**config.mk**
```make
export PLATFORM = asap7
export DESIGN_NAME = local_network_interface
export DESIGN_NICKNAME = d
export VERILOG_FILES = /design/src/rtl/local_network_interface.sv
export SDC_FILE = /design/constraint.sdc
export NUM_CORES = 1
export LEC_CHECK = 0
export BUFFER_PORTS_ARGS = -buffer_cell BUFx2_ASAP7_75t_R
export CAP_MARGIN = 40
export CORE_ASPECT_RATIO = 2
export CORE_MARGIN = 2
export CORE_UTILIZATION = 39
export CORNER = BC
export DETAILED_ROUTE_END_ITERATION = 12
export PLACE_DENSITY = 0.59
export SLEW_MARGIN = 20
export SYNTH_ARGS = -nofsm -noshare
export SYNTH_HDL_FRONTEND = slang
export SYNTH_SLANG_ARGS = --single-unit
```
**constraint.sdc**
```tcl
# times in ps, capacitances in fF
create_clock -name clk -period 260 [get_ports clk]
set_input_delay 26 -clock clk [delete_from_list [all_inputs] [get_ports clk]]
set_output_delay 26 -clock clk [all_outputs]
set_load 3 [all_outputs]
```
**src/rtl/local_network_interface.sv**
```systemverilog
// Core-side network interface: packetising credit-based injection plus buffered, credit-returning ejection.
// Optional NI_STATS_EN adds header and RX-push statistics counters.
module local_network_interface #(
  parameter int FLIT_W     = 16,
  parameter int PKT_LEN    = 4,
  parameter int TX_CREDITS = 8,
  parameter int RX_DEPTH   = 8
) (
  input  logic              clk,
  input  logic              reset,
  input  logic [15:0]       tx_dest_i,
  input  logic [FLIT_W-1:0] tx_data_i,
  input  logic              tx_valid_i,
  output logic              tx_ready_o,
  output logic [FLIT_W-1:0] ni_flit_o,
  output logic              ni_valid_o,
  input  logic              ni_credit_i,
  input  logic [FLIT_W-1:0] ni_flit_i,
  input  logic              ni_valid_i,
  output logic              ni_credit_o,
  output logic [FLIT_W-1:0] rx_data_o,
  output logic              rx_valid_o,
  input  logic              rx_ready_i,
`ifdef NI_STATS_EN
  output logic [15:0]       stat_tx_pkts_o,
  output logic [15:0]       stat_rx_flits_o,
`endif
  output logic              ni_err_o
);

  // state  | meaning
  // S_IDLE | waiting to issue a header flit
  // S_BODY | issuing PKT_LEN-1 body flits from the core

  localparam int CR_W  = $clog2(TX_CREDITS + 1);
  localparam int CNT_W = (PKT_LEN > 2) ? $clog2(PKT_LEN - 1) : 1;
  localparam int PTR_W = $clog2(RX_DEPTH);

  typedef enum logic {S_IDLE, S_BODY} state_t;

  state_t            r_state;
  logic [CR_W-1:0]   r_credits;
  logic [CNT_W-1:0]  r_cnt;
  logic [FLIT_W-1:0] r_flit;
  logic              r_valid;
  logic              r_err;
  logic              r_credit_out;
  logic [PTR_W:0]    r_wr_ptr;
  logic [PTR_W:0]    r_rd_ptr;
  logic [FLIT_W-1:0] r_mem [RX_DEPTH];

  logic w_cr_nz, w_cr_full, w_hdr, w_body, w_send, w_cr_ovf;
  logic w_empty, w_full, w_pop, w_push, w_rx_drop;

  assign w_cr_nz   = (r_credits != '0);
  assign w_cr_full = (r_credits == CR_W'(TX_CREDITS));
  assign w_hdr     = (r_state == S_IDLE) && tx_valid_i && w_cr_nz;
  assign w_body    = (r_state == S_BODY) && tx_valid_i && w_cr_nz;
  assign w_send    = w_hdr || w_body;
  assign w_cr_ovf  = ni_credit_i && !w_send && w_cr_full;

  assign w_empty   = (r_wr_ptr == r_rd_ptr);
  assign w_full    = (r_wr_ptr[PTR_W] != r_rd_ptr[PTR_W]) &&
                     (r_wr_ptr[PTR_W-1:0] == r_rd_ptr[PTR_W-1:0]);
  assign w_pop     = !w_empty && rx_ready_i;
  // A full FIFO can still take a flit when the head leaves in the same cycle.
  assign w_push    = ni_valid_i && (!w_full || w_pop);
  assign w_rx_drop = ni_valid_i && w_full && !w_pop;

  assign tx_ready_o  = (r_state == S_BODY) && w_cr_nz;
  assign ni_flit_o   = r_flit;
  assign ni_valid_o  = r_valid;
  assign ni_credit_o = r_credit_out;
  assign ni_err_o    = r_err;
  assign rx_data_o   = r_mem[r_rd_ptr[PTR_W-1:0]];
  assign rx_valid_o  = !w_empty;

  always_ff @(posedge clk or posedge reset) begin
    if (reset) begin
      r_state   <= S_IDLE;
      r_credits <= CR_W'(TX_CREDITS);
      r_cnt     <= '0;
      r_flit    <= '0;
      r_valid   <= 1'b0;
    end else begin
      r_valid <= w_send;
      if (w_send) r_flit <= w_hdr ? FLIT_W'(tx_dest_i) : tx_data_i;

      if (w_send && !ni_credit_i)
        r_credits <= r_credits - CR_W'(1);
      else if (!w_send && ni_credit_i && !w_cr_full)
        r_credits <= r_credits + CR_W'(1);

      case (r_state)
        S_IDLE: if (w_hdr) begin
          r_cnt   <= '0;
          r_state <= S_BODY;
        end
        S_BODY: if (w_body) begin
          if (r_cnt == CNT_W'(PKT_LEN - 2)) begin
            r_cnt   <= '0;
            r_state <= S_IDLE;
          end else begin
            r_cnt <= r_cnt + CNT_W'(1);
          end
        end
        default: r_state <= S_IDLE;
      endcase
    end
  end

  always_ff @(posedge clk or posedge reset) begin
    if (reset) begin
      r_wr_ptr     <= '0;
      r_rd_ptr     <= '0;
      r_credit_out <= 1'b0;
      r_err        <= 1'b0;
    end else begin
      r_credit_out <= w_pop;
      if (w_push) r_wr_ptr <= r_wr_ptr + 1'b1;
      if (w_pop)  r_rd_ptr <= r_rd_ptr + 1'b1;
      r_err <= r_err || w_cr_ovf || w_rx_drop;
    end
  end

  always_ff @(posedge clk) begin
    if (w_push) r_mem[r_wr_ptr[PTR_W-1:0]] <= ni_flit_i;
  end

`ifdef NI_STATS_EN
  logic [15:0] r_stat_tx_pkts;
  logic [15:0] r_stat_rx_flits;

  always_ff @(posedge clk or posedge reset) begin
    if (reset) begin
      r_stat_tx_pkts  <= '0;
      r_stat_rx_flits <= '0;
    end else begin
      if (w_hdr)  r_stat_tx_pkts  <= r_stat_tx_pkts + 16'd1;
      if (w_push) r_stat_rx_flits <= r_stat_rx_flits + 16'd1;
    end
  end

  assign stat_tx_pkts_o  = r_stat_tx_pkts;
  assign stat_rx_flits_o = r_stat_rx_flits;
`endif

endmodule

```
* Word-level counts from Yosys, hierarchy flattened
Memories as Yosys holds them, arrays and structs flattened.
Index checks and enable logic that the tools add are counted.
** Word-level totals
- Bits in registers :: 34
- Bits in writable memories :: 128
- Input bits :: 54
- Output and inout port bits :: 37
- Logic and storage cells :: 63
- Memories :: 1
** Operators by class
- Add/sub/neg operators :: 5
- Equal/unequal tests :: 7
- Mux-type cells :: 13
- Bitwise operators :: 1
- Reductions and logical operators :: 27
** Memories
- r_mem :: words 8, bits a word 16, rd ports 1, clocked after memory_dff 0, wr ports 1, line 50 : logic [FLIT_W-1:0] r_mem [RX_DEPTH];
** Operator list (count)
- 16-bit two-way mux :: 1
- 1-bit logical AND :: 14
- 4-bit by 1-bit adder with 4-bit output, second input constant :: 3
- 4-bit two-way mux :: 2
- 1-bit logical NOT :: 6
- 2-bit two-way mux :: 3
- 1-bit two-way mux :: 5
- 4-bit equality test :: 1
- 4-bit equality test, second input constant :: 1
- 1-bit logical OR :: 4
- 2-bit case mux with 2 select lines :: 1
- 4-bit nonzero test :: 1
- 4-bit by 1-bit subtractor with 4-bit output, second input constant :: 1
- 3-bit equality test :: 1
- 2-bit by 1-bit adder with 2-bit output, second input constant :: 1
- 2-bit equality test, second input constant :: 1
- 2-bit by 1-bit inequality test with 1-bit output, second input constant :: 1
- 2-bit inequality test, second input constant :: 1
- 1-bit case mux with 2 select lines :: 1
- 2-bit AND reduction :: 1
- 2-bit nonzero test :: 1
- 1-bit inequality test :: 1
- 1-bit NOT :: 1

* Logic depth before layout (Yosys ltp)
Gate-level depths: netlist of the first run.
- Depth in word-level cells :: 9
- Depth in mapped cells :: 11
- Mapped depth without buffers :: 10

* Least setup slack after synthesis of the first run
Ideal clock, no wire load.
- Path kind :: register to register
- Start point :: register r_credits[3]
- End point :: register r_credits[2]
- Arrival :: 238.7 ps
- Slack :: 6.6 ps
- Cell stages (with the launch flop) :: 12
- Buffers on the path :: 1
- Clock period less this slack :: 253.4 ps
- Path through :: DFFASRHQNx1 > BUFx2 > AND4x1 > OR2x2 > INVx1 > AND2x2 > FAx1 > INVx1 > OR3x1 > AO21x1 > AND3x1 > XOR2x2
** On the way
- Longest elaborated chain between the ends :: 7
** Ends and longest elaborated chain
- start, declared :: line 42 : logic [CR_W-1:0] r_credits;
- start signal, assigned :: line 81 : r_credits <= CR_W'(TX_CREDITS);
- start signal, assigned :: line 90 : r_credits <= r_credits - CR_W'(1);
- start signal, assigned :: line 92 : r_credits <= r_credits + CR_W'(1);
- 4-bit nonzero test :: line 55 : assign w_cr_nz = (r_credits != '0);
- 1-bit logical AND, on equally long branches :: line 57, 58
- 1-bit logical OR :: line 59 : assign w_send = w_hdr || w_body;
- 1-bit logical NOT :: line 91 : else if (!w_send && ni_credit_i && !w_cr_full)
- 1-bit logical AND (2 in a row) :: line 91
- 2-bit nonzero test (no source line)
Several ways; a longest one is shown, not always the timed one.
A chain may end at the register's enable or synchronous reset.

* Worst setup path in the final report of the first run
- Start point :: register r_rd_ptr[0]
- End point :: output rx_data_o[0]
** On the way
- Longest elaborated chain between the ends :: 1
** Ends and longest elaborated chain
- start, declared :: line 49 : logic [PTR_W:0] r_rd_ptr;
- start signal, assigned :: line 121 : if (w_pop) r_rd_ptr <= r_rd_ptr + 1'b1;
- memory 8 x 16 bit
- end, declared :: line 21 : output logic [FLIT_W-1:0] rx_data_o,
Every way passes these cells.

==> results of run 1 <==
## kinds of logic (layout without fill, tap and decap cells)
kind of cell	Yosys count	after routing	synth area share [%]
other	1	34	0.03802
flip-flops	162	162	43.65
XOR/XNOR	13	13	1.850
buffers and inverters	145	289	7.782
AO/OA/AOI/OAI	269	269	24.35
adder cells (fa/ha/maj)	1	1	0.1774
AND/OR/NAND/NOR	287	287	22.15
## critical path, delay by kind of cell, from the launching register on
kind / cells / cell delay (ps)
buffers and inverters: 3 / 60
AOI/OAI and AO/OA: 2 / 45
and+or+nand+nor: 1 / 21
DFF: 1 / 45
## synthesized netlist by cell type
library cell / number / share of area (%)
NAND2x1: 183 / 14
OA21x2: 161 / 14
DFFHQNx1: 128 / 32
INVx1: 85 / 3.2
OA211x2: 48 / 4.9
AO21x1: 37 / 2.8
BUFx2: 37 / 2.3
DFFASRHQNx1: 34 / 11
OR2x2: 34 / 2.6
OR3x1: 23 / 1.7
AND2x2: 21 / 1.6
OAI21x1: 18 / 1.8
BUFx3: 11 / 0.84
AND3x1: 7 / 0.53
XNOR2x2: 7 / 0.98
BUFx4f: 6 / 0.61
BUFx6f: 6 / 0.76
OR4x2: 5 / 0.51
AND4x1: 4 / 0.35
AOI21x1: 3 / 0.30
NOR2x1: 3 / 0.23
OR4x1: 3 / 0.27
XNOR2x1: 3 / 0.46
XOR2x2: 3 / 0.42
OR3x2: 2 / 0.18
AND5x1: 1 / 0.10
AO221x1: 1 / 0.13
FAx1: 1 / 0.18
NAND3x1: 1 / 0.14
OA22x2: 1 / 0.13
TIEHIx1: 1 / 0.038
## final timing paths
kind,start,to,slack (ps),depth (start not counted)
max in group asynchronous,reset,r_credits[3],217,4
max reg2reg,r_rd_ptr[0],r_mem[7][3],2,9
max,r_rd_ptr[0],rx_data_o[0],1,6
min in group asynchronous,reset,r_wr_ptr[0],3,4
min reg2reg,r_mem[6][0],r_mem[6][0],45,2
min,tx_data_i[5],ni_flit_o[5],1,4
## metal layers
layer / vias to the layer above / track usage (%) / wire (µm)
M6: 0 / 0 / 0
M2: 4442 / 14.21 / 1020
M4: 37 / 2.028 / 186
M1: 3170 / - / -
M3: 326 / 14.65 / 1373
M7: - / 0 / 0
M5: 0 / 1.834 / 48
## power by group through the flow
stage	registers, mW	logic [mW]	clock network (mW)
finish	2.05	3.21	1.11
global route	2.07	3.36	1.15
CTS	2.05	3.04	1.13
detailed placement	2.08	2.89	0
global placement	2.08	2.89	0
floorplan	2.04	2.48	0
## repair_timing
item | CTS | global route
endpoints found under the hold margin | 165 | 6
resized for setup | 33 | 40
endpoints found under the setup margin | 16 | 17
hold buffers | 30 | 3
cloned | 3 | 6
pin swaps | 4 | 8
setup buffers | 9 | 0
## through the flow
stage | std cells | util (%) | power, mW
4_1_cts | 1224 | 47.50 | 6.212
5_1_grt | 1233 | 48.37 | 6.583
6_report | 1233 | 48.37 | 6.368
2_1_floorplan | 911 | - | 4.525
3_5_place_dp | 1154 | 43.74 | 4.969
3_3_place_gp | 1154 | 43.74 | 4.966
## sequential cells by signal, summed over array words and instances (netlist names)
signal and count:
r_mem 128, ni_flit_o 16, r_credits 4, r_rd_ptr 4, r_wr_ptr 4, r_cnt 2
ni_credit_o 1, ni_err_o 1, ni_valid_o 1, r_state 1
## area by class of cell
class	instances	area share, %
inverter	85	2.709
tap	178	3.709
timing repair buffer	176	11.73
clock buffer	25	4.678
tie	34	1.063
sequential	162	35.88
clock inverter	3	0.1771
multi-input combinational	570	40.06
==> flow_summary_export.csv, run 1 <==
group,metric,value,unit
status,outcome,"finished clean",
timing,grt_setup_unrepaired,"yes",
worst_setup_path,arrival,233,ps
timing,setup_violations,0,
hold_path,min_path_type,"in -> reg",
power,p_sw,2.127,mW
layout,mostFrequentLayoutCell,"NAND2x1",
grt,grt_start_max_net_pins,44,
worst_setup_path,criticalPathCategory,"reg -> out",
worst_setup_path,cp-start-kind,"register",
layout,drive_gt1_share,46.35,%
detailed_routing,wl_per_cell,2.131,µm
power,vdd_drop_max,0.009741,V
power,leakage,86.86,nW
timing,period_needed,258.8,ps
layout,stdcell_area,140.0,µm²
timing,min_period_over_period,99.53,%
worst_setup_path,path_cells,"BUFx6f -> BUFx4f -> OA211x2 -> OR3x1 -> OA21x2 -> BUFx2",
clock_network,clock_latency,59,ps
power,clkPwrFrac,17.4,%
floorplan,die-area,456.7,µm²
detailed_routing,drcViolationCount,0,
place,dp_hpwl,1635,µm
place,numPortBuffers,90,
yosys,ys_ff_latch,162,
yosys,syn_area_per_cell,0.1310,µm²
floorplan,die_w,16.14,µm
timing,slew_headroom,70.68,%
clock_network,clk_pin_slew,10,ps
power,p_per_area,45500,nW/µm²
worst_setup_path,crit_slowest_cell,"DFFASRHQNx1",
power,pwr-share-comb,50.4,%
power,p_int,4.240,mW
yosys,syn-cell-area,115.0,µm²
layout,multiInputGateArea,56.06,µm²
power,swShare,33.41,%
timing,tightest_slew,93.83,ps
clock_network,htree_levels,4,
layout,fill_cells,1507,
layout,register_area,50.21,µm²
timing,drv_slew,0,
power,pwr-share-seq,32.1,%
place,place.gp.congestion,0.5435,
floorplan,die_h,28.29,µm
yosys,netlist_instances,878,
worst_setup_path,cp_slowest_stage_delay,46,ps
timing,tns,0,ps
grt,grt_overflow_total,0,
detailed_routing,dr.pass1.iters,4,
floorplan,pin_count,91,
detailed_routing,avgViaCountPerCell,6.468,
yosys,synth_cell_types,31,
clock_network,tritoncts,"done",
detailed_routing,first_iter_violations,132,
timing,finalWorstSetupSlack,1.235,ps
yosys,ys_seq_area_share,43.65,%
worst_setup_path,critPathMaxFanout,14,
layout,final_cell_mix,"182 x NAND2x1, 161 x OA21x2, 128 x DFFHQNx1",
clock_network,cts_buffers,17,
timing,timing.hold.ws,1.038,ps
timing,fmax,3.865,GHz
layout,nets,1101,
place,place_ws,17.02,ps
grt,grt_pass1_wl,3935,µm
place,dpl_cell_area,126.6,µm²
timing,final_hold_viol_count,0,
clock_network,clock_sinks,162,
grt,grt_pass1_vias,7332,
clock_network,clock_path_buffers,2,
floorplan,core_area,289.4,µm²
detailed_routing,wl,2628,µm
worst_setup_path,critPathRequiredTime,234,ps
layout,area_growth_syn_to_layout,21.66,%
detailed_routing,vias,7975,
floorplan,initial_core_util,39.75,%
flow_run,cap_violations,0,
layout,diodes,0,
floorplan,rows,89,
detailed_routing,antenna_left,0,
clock_network,cts.root.buffer_cell,"BUFx8",
timing,skew,4.397,ps
grt,grtUsageTotal,6.781,%
yosys,ys_warn_count,1,
worst_setup_path,endpoint_kind,"primary output",
Note: power is estimated with default switching activity, not from simulation.
==> run 2: changes to the inputs <==
CELL_PAD_IN_SITES_DETAIL_PLACEMENT = 0   (was unset)
CELL_PAD_IN_SITES_GLOBAL_PLACEMENT = 2   (was unset)
PLACE_DENSITY = 0.81   (was 0.59)
==> run 2 against run 1 <==
The flow now finishes with violations (setup timing). Fmax down 3.1%. Clock skew up 2.4 ps. Global-route usage up 0.73 points. Hold slack better by 1.4 ps. Non-clock buffer count up 13. Flip-flop and latch count unchanged. Die area unchanged. Via count up 1.7%. Sequential power about the same. Core utilization up 0.91 points. Clock power up 7%. Critical path type unchanged.
==> flow_summary_export.csv, run 2 (synthesis results as in run 1) <==
group,metric,value,unit
clock_network,tritoncts,"done",
detailed_routing,antenna_left,0,
clock_network,cts_buffers,17,
timing,period_needed,267.0,ps
layout,fin_cells,1250,
layout,mostFrequentLayoutCell,"NAND2x1",
clock_network,clock_sinks,162,
floorplan,die-area,456.7,µm²
layout,final_util,49.28,%
layout,diodes,0,
layout,drive_gt1_share,47.39,%
layout,largest_reg_flops,128,
timing,min_period_over_period,102.7,%
floorplan,pin_count,91,
floorplan,die_h,28.29,µm
detailed_routing,wl,2836,µm
place,dp_hpwl,1837,µm
timing,tightest_slew,97.65,ps
grt,grtUsageTotal,7.515,%
timing,setup_violations,16,
floorplan,core_area,289.4,µm²
timing,finalWorstSetupSlack,-6.982,ps
floorplan,die_w,16.14,µm
grt,grt_pass1_vias,7354,
detailed_routing,drcViolationCount,0,
detailed_routing,top_layer_used,"M5",
worst_setup_path,cp-startpoint,"r_rd_ptr[1]",
status,violations,"setup timing",
status,outcome,"complete, but fails checks",
worst_setup_path,r2r-start,"r_rd_ptr[0]",
detailed_routing,avgViaCountPerCell,6.490,
clock_network,clk_pin_slew,10,ps
clock_network,htree_levels,4,
power,vdd_drop_max,0.009489,V
worst_setup_path,r2r.worst_path.cells,8,
place,numPortBuffers,90,
worst_setup_path,rr_endpoint,"r_mem[3][5]",
timing,skew,6.833,ps
flow_run,cap_violations,0,
timing,fmax,3.746,GHz
clock_network,clock_latency,62,ps
timing,grt_setup_unrepaired,"yes",
detailed_routing,m2_length,1083,µm
worst_setup_path,critPathMaxFanout,5,
detailed_routing,dr.pass1.iters,3,
detailed_routing,wl_m4,184,µm
layout,nets,1114,
hold_path,min_path_type,"in -> reg",
power,p_per_area,46300,nW/µm²
floorplan,rows,89,
timing,final_hold_viol_count,0,
layout,area_growth_syn_to_layout,23.95,%
worst_setup_path,rrSetupSlack,11,ps
worst_setup_path,arrival,241,ps
timing,slew_headroom,69.48,%
worst_setup_path,cp-start-kind,"register",
worst_setup_path,endpoint_kind,"primary output",
worst_setup_path,criticalPathCategory,"reg -> out",
detailed_routing,first_iter_violations,156,
layout,final_cell_mix,"181 x NAND2x1, 161 x OA21x2, 128 x DFFHQNx1",
place,place.gp.congestion,0.5372,
detailed_routing,wl_per_cell,2.269,µm
timing,drv_slew,0,
worst_setup_path,crit_end,"rx_data_o[2]",
worst_setup_path,critPathRequiredTime,234,ps
detailed_routing,vias,8112,
place,placed_cells_incl_taps,1156,
detailed_routing,m3_wirelength,1528,µm
grt,grt_pass1_wl,4257,µm
clock_network,cts.root.buffer_cell,"BUFx8",
power,leakage,89.73,nW
grt,grt_overflow_total,0,
floorplan,initial_core_util,39.75,%
grt,grt_start_max_net_pins,35,
clock_network,clock_path_buffers,2,
-- run 2: worst min-delay path by stage --
stage	start	end	slack, ps	cells after the start
floorplan	rx_ready_i	ni_credit_o	30	2
global placement	r_mem[6][7]	r_mem[6][7]	44	2
detailed placement	r_mem[6][1]	r_mem[6][1]	44	2
CTS	ni_flit_i[9]	r_mem[7][9]	0.1	3
global route	ni_flit_i[8]	r_mem[5][8]	0.6	3
finish	ni_flit_i[13]	r_mem[7][13]	2	3
-- run 2: area by class of cell --
type	count	area, µm²
clock buffers	26	6.984
clock inverters	6	0.4811
fillers	1534	146.8
inverters	85	3.820
multi-input cells	570	56.12
flip-flops and latches	162	50.21
well taps	178	5.190
tie cells	34	1.487
repair buffers	189	18.30
-- run 2: per-layer routing --
metal | track usage, % | up-vias
M2 | 15.17 | 4603
M7 | 0 | -
M3 | 16.86 | 284
M6 | 0 | 0
M1 | - | 3201
M5 | 1.589 | 0
M4 | 2.498 | 24
-- run 2: where the power goes --
group | total (mW) | leakage [nW] | internal [mW] | switching [mW]
logic | 3.37 | 60.3 | 1.89 | 1.47
registers | 2.04 | 22.1 | 1.73 | 0.319
clock network | 1.19 | 7.25 | 0.769 | 0.421
-- run 2: metrics by stage --
step	setup TNS [ps]	worst slack (ps)	hold WS, ps	cell area (µm²)	total power [mW]
global placement	0	19.79	43.83	126.9	5.015
global route	-198.9	-15.40	0.6123	142.6	6.811
CTS	-111.1	-8.300	0.1134	141.2	6.542
floorplan	0	6.575	30.26	116.5	4.525
finish	-71.47	-6.982	2.481	142.6	6.601
detailed placement	0	21.49	43.85	126.9	5.016
-- run 2: worst max-delay path: stages, from the launching register on --
cell	delay (ps)
DFFASRHQNx1	52
BUFx6f	23
INVx6	10
BUFx12f	14
OA211x2	27
OR3x1	22
OA21x2	15
BUFx6f	14
-- run 2: timing repair --
item | CTS | global route
hold endpoints to repair | 167 | 2
hold buffers | 36 | 3
endpoints found under the setup margin | 16 | 55
gates resized for setup | 62 | 18
gates cloned | 12 | 0
pin swaps | 6 | 7
setup buffers | 8 | 3
==> run 3: changes to the inputs <==
clock period = 330 ps   (was 260 ps; I/O delays follow)
==> run 3 against run 2 <==
The run now ends clean. Die area stayed put. Core utilization is 3.0 points lower. Final cell count is 4.9% lower. Flip-flop and latch count stayed put. Combinational power is 34% lower. Sequential power is 20% lower. Global-route usage is 0.79 points lower. Register-to-register slack better by 49 ps. Critical endpoint is now rx_data_o[3]. Non-clock buffer count is 60 lower. Clock power is 19% lower. Wire length is 11% lower. Cell area is 6.0% lower.
==> flow_summary_export.csv, run 3 (synthesis results as in run 1) <==
group,metric,value,unit
status,outcome,"finished clean",
worst_setup_path,critPathMaxFanout,57,
worst_setup_path,crit_slowest_cell,"OA211x2",
worst_setup_path,arrival,288,ps
detailed_routing,vias,7712,
worst_setup_path,timing.critical_path.buf_inv,2,
clock_network,tritoncts,"done",
worst_setup_path,critPathRequiredTime,297,ps
timing,grt_setup_unrepaired,"no",
place,dp_hpwl,1695,µm
power,vdd_drop_max,0.01008,V
worst_setup_path,r2r-start,"r_wr_ptr[1]",
detailed_routing,antenna_left,0,
layout,drive_gt1_share,43.72,%
clock_network,cts.root.buffer_cell,"BUFx8",
layout,area_growth_syn_to_layout,16.50,%
worst_setup_path,cp_top_family,"compound AO/OA/AOI/OAI gates",
floorplan,die_h,28.29,µm
timing,final_hold_viol_count,0,
power,total_power,4.831,mW
timing,drv_slew,0,
clock_network,htree_levels,4,
hold_path,min_path_type,"in -> async",
grt,grtUsageTotal,6.720,%
power,clkPwrFrac,19.8,%
worst_setup_path,rrSetupSlack,60,ps
place,place.gp.congestion,0.5402,
timing,tns,0,ps
detailed_routing,m2_length,1029,µm
worst_setup_path,cp_slowest_stage_delay,58,ps
power,p_sw,1.621,mW
worst_setup_path,rr_endpoint,"r_mem[5][15]",
worst_setup_path,cp-start-kind,"register",
timing,fmax,3.115,GHz
place,numPortBuffers,90,
timing,tightest_slew,141.6,ps
timing,timing.hold.ws,3.659,ps
grt,grt_pass1_wl,3877,µm
layout,largest_reg_flops,128,
detailed_routing,dr.pass1.iters,3,
flow_run,cap_violations,0,
worst_setup_path,path_cells,"BUFx3 -> OA211x2 -> OR3x1 -> OA21x2 -> BUFx2",
layout,nets,1054,
clock_network,clock_sinks,162,
detailed_routing,drcViolationCount,0,
grt,grt_start_max_net_pins,79,
layout,mostFrequentLayoutCell,"NAND2x1",
timing,slew_headroom,55.76,%
layout,diodes,0,
clock_network,clk_pin_slew,10,ps
worst_setup_path,endpoint_kind,"primary output",
worst_setup_path,crit_end,"rx_data_o[3]",
timing,period_needed,321.0,ps
grt,grt_overflow_total,0,
power,leakage,80.87,nW
floorplan,rows,89,
clock_network,post_cts_resize_count,0,
worst_setup_path,worst-path-stages,5,
worst_setup_path,r2r.worst_path.cells,5,
clock_network,clock_path_buffers,2,
power,swShare,33.56,%
clock_network,clock_latency,62,ps
detailed_routing,avgViaCountPerCell,6.486,
layout,fin_cells,1189,
power,pwr-share-seq,33.8,%
worst_setup_path,criticalPathCategory,"reg -> out",
floorplan,die-area,456.7,µm²
floorplan,initial_core_util,39.75,%
detailed_routing,first_iter_violations,85,
detailed_routing,wl_per_cell,2.115,µm
layout,final_cell_mix,"183 x NAND2x1, 161 x OA21x2, 128 x DFFHQNx1",
detailed_routing,wl_m4,155,µm
timing,setup_violations,0,
place,placed_cells_incl_taps,1139,
timing,min_period_over_period,97.28,%
worst_setup_path,cp-startpoint,"r_rd_ptr[0]",
layout,stdcell_area,134.0,µm²
place,dpl_cell_area,125.0,µm²
floorplan,core_area,289.4,µm²
grt,grt_pass1_vias,6983,
clock_network,cts_buffers,17,
detailed_routing,m3_wirelength,1280,µm
power,p_per_area,36050,nW/µm²
floorplan,pin_count,91,
detailed_routing,wl,2515,µm
timing,skew,9.087,ps
power,p_int,3.209,mW
power,pwr-share-comb,46.4,%
floorplan,die_w,16.14,µm
run 3: worst min-delay path by stage:
stage | from | end | slack, ps | cells after the start
5_1_grt | reset | r_credits[2] | 3 | 4
3_3_place_gp | r_mem[6][11] | r_mem[6][11] | 44 | 2
3_5_place_dp | r_mem[6][13] | r_mem[6][13] | 44 | 2
6_report | reset | r_credits[2] | 4 | 4
4_1_cts | ni_flit_i[5] | r_mem[7][5] | 2 | 3
2_1_floorplan | rx_ready_i | ni_credit_o | 37 | 2
run 3: cell type report:
class	instances	area (µm²)
clock buffer	26	7.261
inverter	85	3.718
multi-input combinational	570	55.83
clock inverter	5	0.3937
tie	34	1.487
sequential	162	50.21
fill	1502	155.4
tap	178	5.190
timing repair buffer	129	9.929
run 3: repair_timing:
action | 4_1_cts | 5_1_grt
endpoints found under the setup margin | 0 | 6
hold buffers | 19 | 0
setup buffers | 0 | 0
hold endpoints to repair | 124 | 0
run 3: power groups by stage:
stage	Clock, mW	Sequential [mW]	Combinational [mW]
CTS	0.973	1.63	2.27
detailed placement	0	1.65	2.25
floorplan	0	1.61	1.96
global route	0.996	1.65	2.36
finish	0.958	1.63	2.24
global placement	0	1.65	2.25
run 3: worst register-to-register path: cells and delay by family, from the launching register on:
kind / cells / stage delay (ps)
AO/OA/AOI/OAI: 1 / 18
flip-flops: 1 / 62
XOR/XNOR: 1 / 26
AND/OR/NAND/NOR: 3 / 149
run 3: metrics by stage:
step / worst slack (ps) / util (%)
after global routing: 0.5446 / 46.31
after detailed placement: 60.93 / 43.19
after CTS: 6.964 / 46.31
after global placement: 64.13 / 43.19
after floorplan: 76.57 / -
final: 8.960 / 46.31
run 3: metal layers:
layer | global-route usage [%] | share of wire, % | vias to the layer above
M1 | - | - | 3079
M2 | 14.37 | 41 | 4325
M3 | 14.20 | 51 | 279
M4 | 1.891 | 6.2 | 29
M5 | 2.043 | 1.9 | 0
M6 | 0 | 0 | 0
M7 | 0 | 0 | -
